## src/rtl/ptp_gearbox.sv

```systemverilog
// ptp_gearbox: two independent valid/ready channels between a narrow pin bus
// and a wide datapath. Pack gathers R narrow beats into one wide word; unpack
// slices a wide word (from one of two sources) back into R narrow beats.
module ptp_gearbox #(
    parameter int NARROW_W  = 8,
    parameter int WIDE_W    = 32,
    parameter int LSB_FIRST = 1
) (
    input  logic                                   clk_i,
    input  logic                                   reset_i,
    input  logic                                   abort_i,
    // pack channel
    input  logic                                   pk_valid_i,
    output logic                                   pk_ready_o,
    input  logic [NARROW_W-1:0]                    pk_data_i,
    output logic [$clog2(WIDE_W/NARROW_W)-1:0]     pk_count_o,
    output logic                                   wd_valid_o,
    input  logic                                   wd_ready_i,
    output logic [WIDE_W-1:0]                      wd_data_o,
    // unpack channel
    input  logic                                   up_valid_i,
    output logic                                   up_ready_o,
    input  logic                                   up_sel_i,
    input  logic [WIDE_W-1:0]                      up_a_i,
    input  logic [WIDE_W-1:0]                      up_b_i,
    output logic                                   nb_valid_o,
    input  logic                                   nb_ready_i,
    output logic [NARROW_W-1:0]                    nb_data_o
);

    localparam int R  = WIDE_W / NARROW_W;
    localparam int CW = $clog2(R);
    localparam int RW = $clog2(R + 1);

    // ------------------------------------------------------------------
    // Pack channel
    // ------------------------------------------------------------------
    logic [WIDE_W-1:0] asm_q;
    logic [WIDE_W-1:0] asm_next;
    logic [CW-1:0]     slot;
    logic              pk_last;
    logic              pk_take;

    assign pk_last    = (pk_count_o == CW'(R - 1));
    // Only the completing beat has to wait for the output register to drain.
    assign pk_ready_o = !abort_i && (!pk_last || !wd_valid_o || wd_ready_i);
    assign pk_take    = pk_valid_i && pk_ready_o;
    assign slot       = (LSB_FIRST != 0) ? pk_count_o : (CW'(R - 1) - pk_count_o);

    // Assembly word with the incoming beat dropped into its slot; also feeds
    // the output register directly so the last beat needs no extra cycle.
    always_comb begin
        asm_next = asm_q;
        for (int s = 0; s < R; s++) begin
            if (slot == CW'(s)) asm_next[s*NARROW_W +: NARROW_W] = pk_data_i;
        end
    end

    // Partial-word assembly register and beat counter.
    always_ff @(posedge clk_i or posedge reset_i) begin
        if (reset_i) begin
            asm_q      <= '0;
            pk_count_o <= '0;
        end else if (abort_i) begin
            asm_q      <= '0;
            pk_count_o <= '0;
        end else if (pk_take) begin
            asm_q      <= asm_next;
            pk_count_o <= pk_last ? '0 : pk_count_o + 1'b1;
        end
    end

    // Output word register; a completing word wins over a drain in the same cycle.
    always_ff @(posedge clk_i or posedge reset_i) begin
        if (reset_i) begin
            wd_valid_o <= 1'b0;
            wd_data_o  <= '0;
        end else if (abort_i) begin
            wd_valid_o <= 1'b0;
            wd_data_o  <= '0;
        end else if (pk_take && pk_last) begin
            wd_valid_o <= 1'b1;
            wd_data_o  <= asm_next;
        end else if (wd_ready_i) begin
            wd_valid_o <= 1'b0;
        end
    end

    // ------------------------------------------------------------------
    // Unpack channel
    // ------------------------------------------------------------------
    typedef enum logic {IDLE, SHIFT} ustate_t;

    ustate_t           state_q, state_d;
    logic [RW-1:0]     rem_q, rem_d;
    logic [WIDE_W-1:0] sh_q, sh_d;
    logic              up_take;
    logic              nb_take;

    // A new word may load in the same cycle the last beat leaves.
    assign up_ready_o = !abort_i && ((rem_q == '0) || ((rem_q == RW'(1)) && nb_ready_i));
    assign up_take    = up_valid_i && up_ready_o;
    assign nb_valid_o = (state_q == SHIFT);
    assign nb_take    = nb_valid_o && nb_ready_i;
    assign nb_data_o  = (LSB_FIRST != 0) ? sh_q[NARROW_W-1:0]
                                         : sh_q[WIDE_W-1 -: NARROW_W];

    // Next state: abort, then load, then shift toward the output slice.
    always_comb begin
        state_d = state_q;
        rem_d   = rem_q;
        sh_d    = sh_q;
        if (abort_i) begin
            state_d = IDLE;
            rem_d   = '0;
            sh_d    = '0;
        end else if (up_take) begin
            state_d = SHIFT;
            rem_d   = RW'(R);
            sh_d    = up_sel_i ? up_b_i : up_a_i;
        end else if (nb_take) begin
            state_d = (rem_q == RW'(1)) ? IDLE : SHIFT;
            rem_d   = rem_q - 1'b1;
            sh_d    = (LSB_FIRST != 0) ? (sh_q >> NARROW_W) : (sh_q << NARROW_W);
        end
    end

    // Unpack state, remaining-beat counter and shift register.
    always_ff @(posedge clk_i or posedge reset_i) begin
        if (reset_i) begin
            state_q <= IDLE;
            rem_q   <= '0;
            sh_q    <= '0;
        end else begin
            state_q <= state_d;
            rem_q   <= rem_d;
            sh_q    <= sh_d;
        end
    end

endmodule
```

## config.mk

```make
export PLATFORM = asap7
export DESIGN_NAME = ptp_gearbox
export DESIGN_NICKNAME = d
export VERILOG_FILES = /design/src/rtl/ptp_gearbox.sv
export SDC_FILE = /design/constraint.sdc
export NUM_CORES = 1
export LEC_CHECK = 0
export ABC_CLOCK_PERIOD_IN_PS = 430
export BUFFER_PORTS_ARGS = -buffer_cell BUFx4_ASAP7_75t_R
export CORE_MARGIN = 0.75
export CORE_UTILIZATION = 35
export CORNER = BC
export DETAILED_ROUTE_END_ITERATION = 8
export GPL_TIMING_DRIVEN = 0
export SLEW_MARGIN = 15
export SYNTH_ARGS = -nofsm -noshare
export SYNTH_HDL_FRONTEND = slang
export SYNTH_SLANG_ARGS = --single-unit
```

## constraint.sdc

```tcl
# times in ps, capacitances in fF
create_clock -name clk_i -period 430 [get_ports clk_i]
set_input_delay 0 -clock clk_i [delete_from_list [all_inputs] [get_ports clk_i]]
set_output_delay 0 -clock clk_i [all_outputs]
set_load 1 [all_outputs]
```

Yosys cells after proc, flatten, opt, wreduce, memory -nomap -nowiden
Cells that the tools add are included.
W data, S select, Z words.
{"block": "classes", "n_addsub": 2, "n_mux": 25, "n_reduce_logical": 19, "n_eq_ne": 4}
{"operator": "$mux W32", "n": 8}
{"operator": "$mux W8", "n": 4}
{"operator": "$mux W3", "n": 3}
{"operator": "$logic_and A1 B1 Y1", "n": 7}
{"operator": "$mux W1", "n": 7}
{"operator": "$mux W2", "n": 3}
{"operator": "$reduce_bool A3 Y1", "n": 2}
{"operator": "$eq A2 B2 Y1 const B", "n": 2}
{"operator": "$reduce_bool A2 Y1", "n": 2}
{"operator": "$eq A3 B1 Y1 const B", "n": 1}
{"operator": "$logic_not A1 Y1", "n": 3}
{"operator": "$logic_not A3 Y1", "n": 1}
{"operator": "$logic_or A1 B1 Y1", "n": 3}
{"operator": "$sub A3 B1 Y3 const B", "n": 1}
{"operator": "$add A2 B1 Y2 const B", "n": 1}
{"operator": "$eq A2 B1 Y1 const B", "n": 1}
{"operator": "$logic_not A2 Y1", "n": 1}
{"block": "word_totals", "output_inout_bits": 46, "regBits": 103, "in_bits": 80, "elab_cells": 57}

Depth between registers and ports, before layout
Gate-level depths: netlist of the first run.
{"block": "depth", "depth_word": 9, "mapped_depth": 7, "depth_no_buf": 4}

Worst setup path before layout of the first run
Ideal clock, no wire load.
{"block": "synth_timing", "path_kind": "flip-flop to flip-flop", "start": "register pk_count_o[0]", "end": "register asm_q[8]", "synth_period_minus_slack_ps": 165.3, "slack_ps": 264.7, "t_arrival_ps": 150.5, "n_path_buf": 3, "path_stages_with_launch": 7, "setup_ps": 14.8, "required_ps": 415.2, "cell_sequence": "DFFASRHQNx1 BUFx6f OR4x1 BUFx3 BUFx6f NAND2x1 OA211x2"}
{"block": "synth_between", "elab_chain_len": 7, "elab_cells_between_ends": 11, "cone_classes": "eq/ne (2); mux (3); reduce/logical (6)"}
{"element": "start, declared", "line_no": "16", "source": "output logic [$clog2(WIDE_W/NARROW_W)-1:0] pk_count_o,"}
{"element": "start signal, assigned", "line_no": "69", "source": "pk_count_o <= pk_last ? '0 : pk_count_o + 1'b1;"}
{"element": "$eq A2 B2 Y1", "line_no": "44", "source": "assign pk_last = (pk_count_o == CW'(R - 1));"}
{"element": "$logic_not A1 Y1", "line_no": "46", "source": "assign pk_ready_o = !abort_i && (!pk_last || !wd_valid_o || wd_ready_i);"}
{"element": "$logic_or A1 B1 Y1 (2 in series)", "line_no": "46"}
{"element": "$logic_and A1 B1 Y1", "line_no": "46"}
{"element": "$logic_and A1 B1 Y1", "line_no": "47", "source": "assign pk_take = pk_valid_i && pk_ready_o;"}
{"element": "$reduce_bool A2 Y1 (no source line)"}
{"element": "end signal, assigned", "line_no": "68", "source": "asm_q <= asm_next;"}
{"element": "end, declared", "line_no": "38", "source": "logic [WIDE_W-1:0] asm_q;"}
Several ways; a longest one is shown, not always the timed one. The select of a mux whose other input is x is not followed.
A chain may end at the register's enable or synchronous reset.

Worst setup path after layout of the first run
{"block": "layout_timing", "start": "register wd_valid_o", "end": "output pk_ready_o"}
{"block": "layout_between", "elab_chain_len": 4}
{"element": "start, declared", "line_no": "17", "source": "output logic wd_valid_o,"}
{"element": "start signal, assigned", "line_no": "76", "source": "wd_valid_o <= 1'b0;"}
{"element": "start signal, assigned", "line_no": "79", "source": "wd_valid_o <= 1'b0;"}
{"element": "start signal, assigned", "line_no": "82", "source": "wd_valid_o <= 1'b1;"}
{"element": "$logic_not A1 Y1", "line_no": "46"}
{"element": "$logic_or A1 B1 Y1 (2 in series)", "line_no": "46"}
{"element": "$logic_and A1 B1 Y1", "line_no": "46"}
{"element": "end, declared", "line_no": "14", "source": "output logic pk_ready_o,"}
No other way between the ends.

==> flow_metrics.tcl, run 1 <==
set metrics [dict create \
    grt_usage 0.08409 \
    syn-cell-area_um2 76.72 \
    critPathArrivalTime_ps 199 \
    power.leakage_nw 56.35 \
    cts.sinks 95 \
    cts_buffer_depth 2 \
    async_flop_share 1.000 \
    synth_top_area_share 0.4694 \
    dp_cells 855 \
    finalHoldViolations 0 \
    period_share 0.4627 \
    place.gp.congestion 0.5610 \
    relSlewSlack 0.7685 \
    area_growth_pct 40.82 \
    dieArea_um2 265.9 \
    post_synth_inst_count 526 \
    start_kind "register" \
    ant_nets 0 \
    synth-seq-cells 95 \
    fin_worst_skew_ps 3.913 \
    path_cells "NOR2x1 > BUFx2 > NAND2x1 > AND2x2 > BUFx4" \
    clock.fmax_ghz 5.026 \
    synth_area_leaders "DFFASRHQNx1 (47%), AND2x2 (6.8%), AO21x1 (6.5%)" \
    die_w_um 16.31 \
    clkTransAtPathRegs_ps 21 \
    fillCellCount 1096 \
    diodes 0 \
    ctsResizeCount 0 \
    maxCapViolations 0 \
    rows 54 \
    drt-total-wl_um 1784 \
    syn_area_per_cell_um2 0.1459 \
    grt-ovfl-total 0 \
    cp_max_fo 10 \
    vias 6188 \
    drt-initial-drc-count 69 \
    viasPerCell 6.238 \
    drc_errors 0 \
    crit_required_ps 430 \
    final_layout_size_suffix_gt1_frac 0.4864 \
    setup_violations 0 \
    grt_pass1_vias 5889 \
    die_h_um 16.31 \
    end_kind "primary output" \
    cts_max_level 3 \
    post-route-min-period_ps 199.0 \
    holdCritPathClass "in2reg" \
    cts_setup_buffers 0 \
    worst_pin_slew_ps 74.06 \
    slew_violations 0 \
    synth_top_area_cell "DFFASRHQNx1" \
    powerDensity_nw_per_um2 6736 \
    synth.distinct_cells 30 \
    ioPinCount 126 \
    wl_per_cell_um 1.798 \
    synth_most_common_cell "DFFASRHQNx1" \
    yosys_most_used_dff "DFFASRHQNx1" \
    cpPeakStageDelay_ps 49 \
    detail_route.first_pass.iterations 4 \
    layout.cells.non_filler 992 \
    fin_setup_tns_ps 0 \
    yosysSeqAreaShare 0.4694 \
    synth_commonest_cells "DFFASRHQNx1 (95), AND2x2 (60), AO21x1 (57)" \
    grt_pass1_wl_um 2851 \
    ir_worst_vdd_mv 1.501 \
    cp_slowest_cell "DFFASRHQNx1" \
    finalNetCount 959 \
    cts-root-buf "BUFx4" \
    coreArea_um2 215.7 \
    dp_hpwl_um 1344 \
    status "complete, no violations" \
    crit_type "reg2out" \
    clock_latency_ps 49 \
    hold-worst-slack_ps 1.320 \
    start_util 0.3556 \
    grt_max_degree 41 \
    ys_warn_count 1 \
    port_buffers 125 \
    numCtsBuffers 9 \
    cts_tree "built" \
    rsz0062_at_grt "false" \
]
-- per-stage QoR --
stage / setup slack (ps) / power [mW] / util / cell area, um^2
2_1_floorplan: 256.2 / 0.4340 / - / 80.83
3_3_place_gp: 190.9 / 0.4967 / 0.4484 / 96.74
3_5_place_dp: 251.4 / 0.5003 / 0.4515 / 97.41
4_1_cts: 229.7 / 0.7272 / 0.4974 / 107.3
5_1_grt: 221.0 / 0.7532 / 0.5008 / 108.0
6_report: 231.0 / 0.7278 / 0.5008 / 108.0
-- layout by cell type (no fill, tap or decap), types with 3 or more instances in the layout --
master,netlist,routed
OR2x2,3,3
AO21x1,57,57
AND2x2,60,60
AOI211x1,17,17
OAI21x1,32,32
AND3x1,19,19
OR5x1,24,24
INVx2,3,3
TIEHIx1,1,95
BUFx4,0,134
BUFx6f,10,10
OR4x1,11,11
BUFx3,11,11
AO22x1,8,8
INVx1,55,54
OA211x2,34,34
AND4x2,3,3
DFFASRHQNx1,95,95
BUFx2,34,157
AOI21x1,8,8
NAND2x1,28,28
-- what timing repair did --
action,CTS,global route
endpoints found under the hold margin,171,6
hold buffers,111,10
setup endpoints to repair,0,0
-- routing by layer --
layer	vias up	global-route usage	wire, um	share of wire
M7	-	0	0	0
M3	364	0.1774	911	0.51
M1	2420	-	-	-
M5	0	0.01964	51	0.029
M4	66	0.02783	167	0.094
M6	0	0	0	0
M2	3338	0.1852	654	0.37
-- registers in the layout, summed over array words and instances, names as in the netlist --
register	count
asm_q	24
wd_data_o	32
nb_valid_o	1
rem_q	3
wd_valid_o	1
sh_q	32
pk_count_o	2
-- worst paths after layout --
kind | start | endpoint | slack, ps | cells after the start
worst max-delay path | wd_valid_o | pk_ready_o | 231 | 5
max in group asynchronous | reset_i | wd_data_o[6] | 384 | 6
min in group asynchronous | reset_i | wd_data_o[25] | 7 | 6
worst min-delay path | up_b_i[27] | sh_q[27] | 1 | 6
worst min register to register | wd_data_o[19] | wd_data_o[19] | 38 | 1
worst max register to register | rem_q[0] | sh_q[30] | 235 | 6
-- critical path, delay by kind of cell (launching register included) --
family,cells,cell delay [ps]
buffers and inverters,2,47
flip-flops,1,49
AND/OR/NAND/NOR,3,54
-- layout make-up --
type,instances,area [um^2],share of cell area
plain buffers,56,5.161,0.04777
clock buffers,13,1.531,0.01417
clock inverters,3,0.2770,0.002564
inverters,58,2.610,0.02416
multi-input cells,316,32.92,0.3047
flip-flops and latches,95,36.01,0.3333
well taps,108,3.149,0.02915
tie cells,95,4.155,0.03846
repair buffers,248,22.22,0.2057
-- power by group --
group	switching, mW	internal, mW	total, mW
logic	0.115	0.143	0.258
clock network	0.115	0.0924	0.208
registers	0.0177	0.244	0.262
-- logic make-up after synthesis --
| logic type | count (synthesis) | synth area share |
|---|---|---|
| AOI/OAI and AO/OA | 158 | 0.2326 |
| and+or+nand+nor | 156 | 0.1923 |
| buffers and inverters | 114 | 0.1009 |
| DFF | 95 | 0.4694 |
| xor gates and xnor gates | 2 | 0.004181 |
| other | 1 | 0.0005701 |
(Power assumes the default switching activity.)
==> run 2: changes to the inputs <==
- ABC_CLOCK_PERIOD_IN_PS: 430 -> 200
- clock period: 430 -> 200 ps (I/O delays scaled with it)
==> run 2 against run 1 <==
  * Sequential power increased by 110%
  * Clock-buffer cell count stayed put
  * Sequential share of layout area hardly changed
  * Via count up 0.55%
  * Global-route usage about the same
  * Clock power grew 110%
  * Total power up 120%
  * Die area is the same
  * Largest cell class unchanged
  * Highest routed layer unchanged
==> flow_metrics.tcl, run 2 (synthesis results as in run 1) <==
set metrics [dict create \
    holdCritPathClass "in2reg" \
    end_kind "register" \
    reg_top3 "sh_q x32, wd_data_o x32, asm_q x24" \
    power.leakage_nw 56.30 \
    cpPeakStageDelay_ps 52 \
    powerDensity_nw_per_um2 14490 \
    diodes 0 \
    fillCellCount 1094 \
    crit_type "reg2reg" \
    drc_errors 0 \
    rows 54 \
    port_buffers 125 \
    drt-initial-drc-count 78 \
    maxCapViolations 0 \
    dieArea_um2 265.9 \
    start_util 0.3556 \
    coreArea_um2 215.7 \
    numCtsBuffers 9 \
    grt_pass1_vias 5891 \
    start_kind "register" \
    rsz0062_at_grt "false" \
    clock.fmax_ghz 5.142 \
    setup_violations 0 \
    fin_worst_skew_ps 3.836 \
    grt-ovfl-total 0 \
    cp_max_fo 10 \
    final_layout_size_suffix_gt1_frac 0.4870 \
    dp_hpwl_um 1344 \
    critPathArrivalTime_ps 230 \
    cts.sinks 95 \
    ioPinCount 126 \
    fin_util 0.5007 \
    drt-total-wl_um 1786 \
    slew_violations 0 \
    ir_worst_vdd_mv 3.239 \
    clock_latency_ps 50 \
    vias 6222 \
    post-route-min-period_ps 194.5 \
    cts_max_level 3 \
    crit_required_ps 235 \
    dp_cells 855 \
    cts_buffer_depth 2 \
    period_share 0.9725 \
    grt_pass1_wl_um 2854 \
    cp_slowest_cell "DFFASRHQNx1" \
    clkTransAtPathRegs_ps 21 \
    detail_route.first_pass.iterations 4 \
    relSlewSlack 0.7718 \
    p_total_mw 1.565 \
    cts-root-buf "BUFx4" \
    die_h_um 16.31 \
    status "complete, no violations" \
    path_cells "OR2x2 > AND5x1 > BUFx3 > OR4x1 > OAI21x1 > BUFx2" \
    fin_setup_tns_ps 0 \
    fin_ws_ps 5.507 \
    die_w_um 16.31 \
    layout.cells.non_filler 991 \
    grt_usage 0.08417 \
    finalNetCount 958 \
    wl_per_cell_um 1.802 \
    grt_max_degree 41 \
    place.gp.congestion 0.5610 \
    finalHoldViolations 0 \
    viasPerCell 6.279 \
    ff2ff_setup_slack_ps 6 \
    ant_nets 0 \
    final_common_cell "BUFx2" \
    dp_slack_ps 21.44 \
    cts_tree "built" \
    cts_setup_buffers 0 \
    worst_pin_slew_ps 73.03 \
    final_cell_mix "BUFx2 (156), BUFx4 (134), DFFASRHQNx1 (95), TIEHIx1 (95), AND2x2 (60)" \
    area_growth_pct 40.80 \
]
-- run 2: changes by cell type in the layout (fill, tap and decap cells not counted) --
cell    previous run  this run
BUFx2            157       156
NOR2x1             2         1
NOR2x2             1         2
-- run 2: cell type report --
class | instances | area [um^2] | area share
Buffer | 55 | 5.088 | 0.04710
Tie cell | 95 | 4.155 | 0.03847
Clock buffer | 13 | 1.531 | 0.01417
Timing Repair Buffer | 248 | 22.22 | 0.2057
Sequential cell | 95 | 36.01 | 0.3334
Multi-Input combinational cell | 316 | 32.98 | 0.3053
Inverter | 58 | 2.610 | 0.02416
Tap cell | 108 | 3.149 | 0.02915
Clock inverter | 3 | 0.2770 | 0.002564
-- run 2: through the flow --
| stage | area, um^2 | hold slack (ps) |
|---|---|---|
| after floorplan | 80.83 | 1.948 |
| after global placement | 96.74 | 22.16 |
| after detailed placement | 97.41 | 17.99 |
| after CTS | 107.4 | 0.07556 |
| after global routing | 108.0 | 0.01738 |
| final | 108.0 | 1.424 |
-- run 2: metal layers --
metal / vias to the layer above / share of wire / global-route usage / routed length, um
M3: 359 / 0.51 / 0.1774 / 915
M2: 3384 / 0.37 / 0.1857 / 662
M1: 2418 / - / - / -
M6: 0 / 0 / 0 / 0
M4: 61 / 0.088 / 0.02783 / 157
M5: 0 / 0.028 / 0.01964 / 50
M7: - / 0 / 0 / 0
-- run 2: worst paths after layout --
check                      depth (start not counted)       endpoint           from
min in group asynchronous                          6  wd_data_o[25]        reset_i
max in group asynchronous                          6   wd_data_o[6]        reset_i
setup / recovery                                   6       sh_q[30]       rem_q[0]
hold reg to reg                                    1  wd_data_o[19]  wd_data_o[19]
setup reg to reg                                   6       sh_q[30]       rem_q[0]
hold / removal                                     6       sh_q[27]     up_b_i[27]
-- run 2: where the power goes --
group	internal, mW	total, mW	switching, mW
combinational	0.309	0.555	0.247
sequential	0.525	0.563	0.0382
clock	0.199	0.447	0.248
total	1.03	1.57	0.533
-- run 2: worst max-delay path: cells and delay by family (launching register included) --
kind / cells / cell delay [ps]
AOI/OAI and AO/OA: 1 / 6
buffers and inverters: 2 / 39
DFF: 1 / 52
and+or+nand+nor: 3 / 80
-- run 2: what timing repair did --
action / 4_1_cts / 5_1_grt
gates cloned: 0 / 0
hold endpoints to repair: 171 / 6
setup endpoints to repair: 1 / 1
gates resized for setup: 1 / 0
hold buffers: 111 / 10
==> run 3: changes to the inputs <==
--- a/config.mk
+++ b/config.mk
@@ -8,3 +8,3 @@
 export ABC_CLOCK_PERIOD_IN_PS = 200
-export BUFFER_PORTS_ARGS = -buffer_cell BUFx4_ASAP7_75t_R
+export BUFFER_PORTS_ARGS = -buffer_cell BUFx2_ASAP7_75t_R
 export CORE_MARGIN = 0.75
==> constraint.sdc (replaced) <==
# times in ps, capacitances in fF
create_clock -name clk_i -period 200 [get_ports clk_i]
set_input_delay 40 -clock clk_i [delete_from_list [all_inputs] [get_ports clk_i]]
set_output_delay 40 -clock clk_i [all_outputs]
set_load 1 [all_outputs]
==> run 3 against run 2 <==
  * Total power is 5.7% lower
  * Sequential power hardly changed
  * Cell count is 12% lower
  * Maximum frequency is 3.1% lower
  * The flow now finishes with violations (setup timing)
  * Register-to-register slack better by 3 ps
  * Via count is 9.5% lower
  * Highest routed layer unchanged
  * Global-route usage is 0.32 points lower
  * Design area is 11% lower
  * Worst setup slack worse by 6.3 ps
  * Non-clock buffer count is 113 lower
==> flow_metrics.tcl, run 3 (synthesis results as in run 1) <==
set metrics [dict create \
    reg_top3 "sh_q x32, wd_data_o x32, asm_q x24" \
    grt_pass1_vias 5535 \
    drt-total-wl_um 1722 \
    final_common_cell "BUFx2" \
    p_clk_frac 0.297 \
    die_w_um 16.31 \
    cts-root-buf "BUFx4" \
    viasPerCell 6.421 \
    port_buffers 125 \
    cts.sinks 95 \
    detail_route.first_pass.iterations 3 \
    grt_pass1_wl_um 2729 \
    powerDensity_nw_per_um2 15300 \
    p_comb_frac 0.321 \
    cp_max_fo 4 \
    clkTransAtPathRegs_ps 21 \
    fin_ws_ps -0.7873 \
    final_cell_mix "BUFx2 (159), DFFASRHQNx1 (95), TIEHIx1 (95)" \
    cts_tree "built" \
    status "complete, but fails checks" \
    rsz0062_at_grt "true" \
    holdCritPathClass "in2reg" \
    ant_nets 0 \
    place.gp.congestion 0.5588 \
    fin_util 0.4474 \
    grt_max_degree 96 \
    relSlewSlack 0.8440 \
    end_kind "primary output" \
    finalHoldViolations 0 \
    violations "setup timing" \
    multi_input_area_um2 32.98 \
    final_layout_size_suffix_gt1_frac 0.4109 \
    clock.fmax_ghz 4.980 \
    cpPeakStageDelay_ps 48 \
    grt_usage 0.08097 \
    dr_wl_m3_um 858 \
    power.switching_uw 520.1 \
    start_kind "register" \
    post-route-min-period_ps 200.8 \
    switching_share 0.3523 \
    setup_violations 1 \
    cts_buffer_depth 2 \
    finalNetCount 845 \
    grt-ovfl-total 0 \
    numCtsBuffers 9 \
    drc_errors 0 \
    die_h_um 16.31 \
    ir_worst_vdd_mv 3.586 \
    power.leakage_nw 47.52 \
    p_int_uw 956.2 \
    fin_worst_skew_ps 3.194 \
    seq_power_share 0.381 \
    cp_slowest_cell "DFFASRHQNx1" \
    m4_length_um 176 \
    worst_pin_slew_ps 49.91 \
    clock_latency_ps 49 \
    wl_per_cell_um 1.964 \
    dieArea_um2 265.9 \
    crit_required_ps 160 \
    fillCellCount 1137 \
    critPathArrivalTime_ps 161 \
    coreArea_um2 215.7 \
    drt-initial-drc-count 128 \
    path_cells "BUFx6f > NOR2x2 > NAND2x1 > AND2x2 > BUFx3" \
    slew_violations 0 \
    dp_hpwl_um 1326 \
    maxCapViolations 0 \
    ff_latch_area_um2 36.01 \
    rows 54 \
    vias 5631 \
    ioPinCount 126 \
    area_growth_pct 25.81 \
    whs_path_depth 3 \
    crit_type "reg2out" \
    diodes 0 \
    wl_m2_um 632 \
    cts_max_level 3 \
    period_share 1.004 \
    start_util 0.3556 \
    hold-worst-slack_ps 3.496 \
    reg2regPathDepth 7 \
]
run 3: final cells by class:
class,count,share of cell area
clock inverter,3,0.005136
buffer,54,0.05302
tie,95,0.04305
sequential,95,0.3731
inverter,58,0.02704
clock buffer,12,0.01511
tap,108,0.03263
multi-input combinational,316,0.3417
timing repair buffer,136,0.1092
run 3: worst paths after layout:
check,start,end,slack [ps]
hold reg to reg,wd_data_o[14],wd_data_o[14],38
setup reg to reg,pk_count_o[0],asm_q[9],8
max in group asynchronous,reset_i,asm_q[13],113
setup / recovery,pk_count_o[0],pk_ready_o,-0.8
hold / removal,up_a_i[28],sh_q[28],3
min in group asynchronous,reset_i,wd_data_o[6],11
run 3: power groups by stage:
stage,clock network (mW),registers (mW),logic [mW]
2_1_floorplan,0,0.572,0.360
3_3_place_gp,0,0.578,0.456
3_5_place_dp,0,0.579,0.460
4_1_cts,0.444,0.564,0.464
5_1_grt,0.465,0.567,0.497
6_report,0.439,0.563,0.474
run 3: stage by stage:
step	setup slack (ps)	instances	power [mW]	setup TNS [ps]	cell area, um^2
2_1_floorplan	34.73	620	0.9324	0	80.85
3_3_place_gp	6.715	853	1.034	0	93.11
3_5_place_dp	8.064	853	1.039	0	93.12
4_1_cts	-6.336	870	1.472	-6.336	95.40
5_1_grt	-7.291	877	1.528	-10.37	96.52
6_report	-0.7873	877	1.476	-0.7873	96.52
run 3: worst max-delay path, delay by kind of cell (launching register included):
family,cells,cell delay (ps)
simple gates,3,34
buf+inv,2,28
flops,1,48
run 3: per-layer routing:
| layer | GRT usage | vias to the layer above | share of wire |
|---|---|---|---|
| M1 | - | 2191 | - |
| M2 | 0.1805 | 3016 | 0.37 |
| M3 | 0.1679 | 359 | 0.50 |
| M4 | 0.02470 | 65 | 0.10 |
| M5 | 0.02304 | 0 | 0.031 |
| M6 | 0 | 0 | 0 |
| M7 | 0 | - | 0 |
run 3: what timing repair did:
item,in CTS,in global routing
hold buffers,0,2
endpoints found under the setup margin,3,3
endpoints found under the hold margin,0,1
pin swaps,2,0
setup buffers,4,3
gates resized for setup,3,4
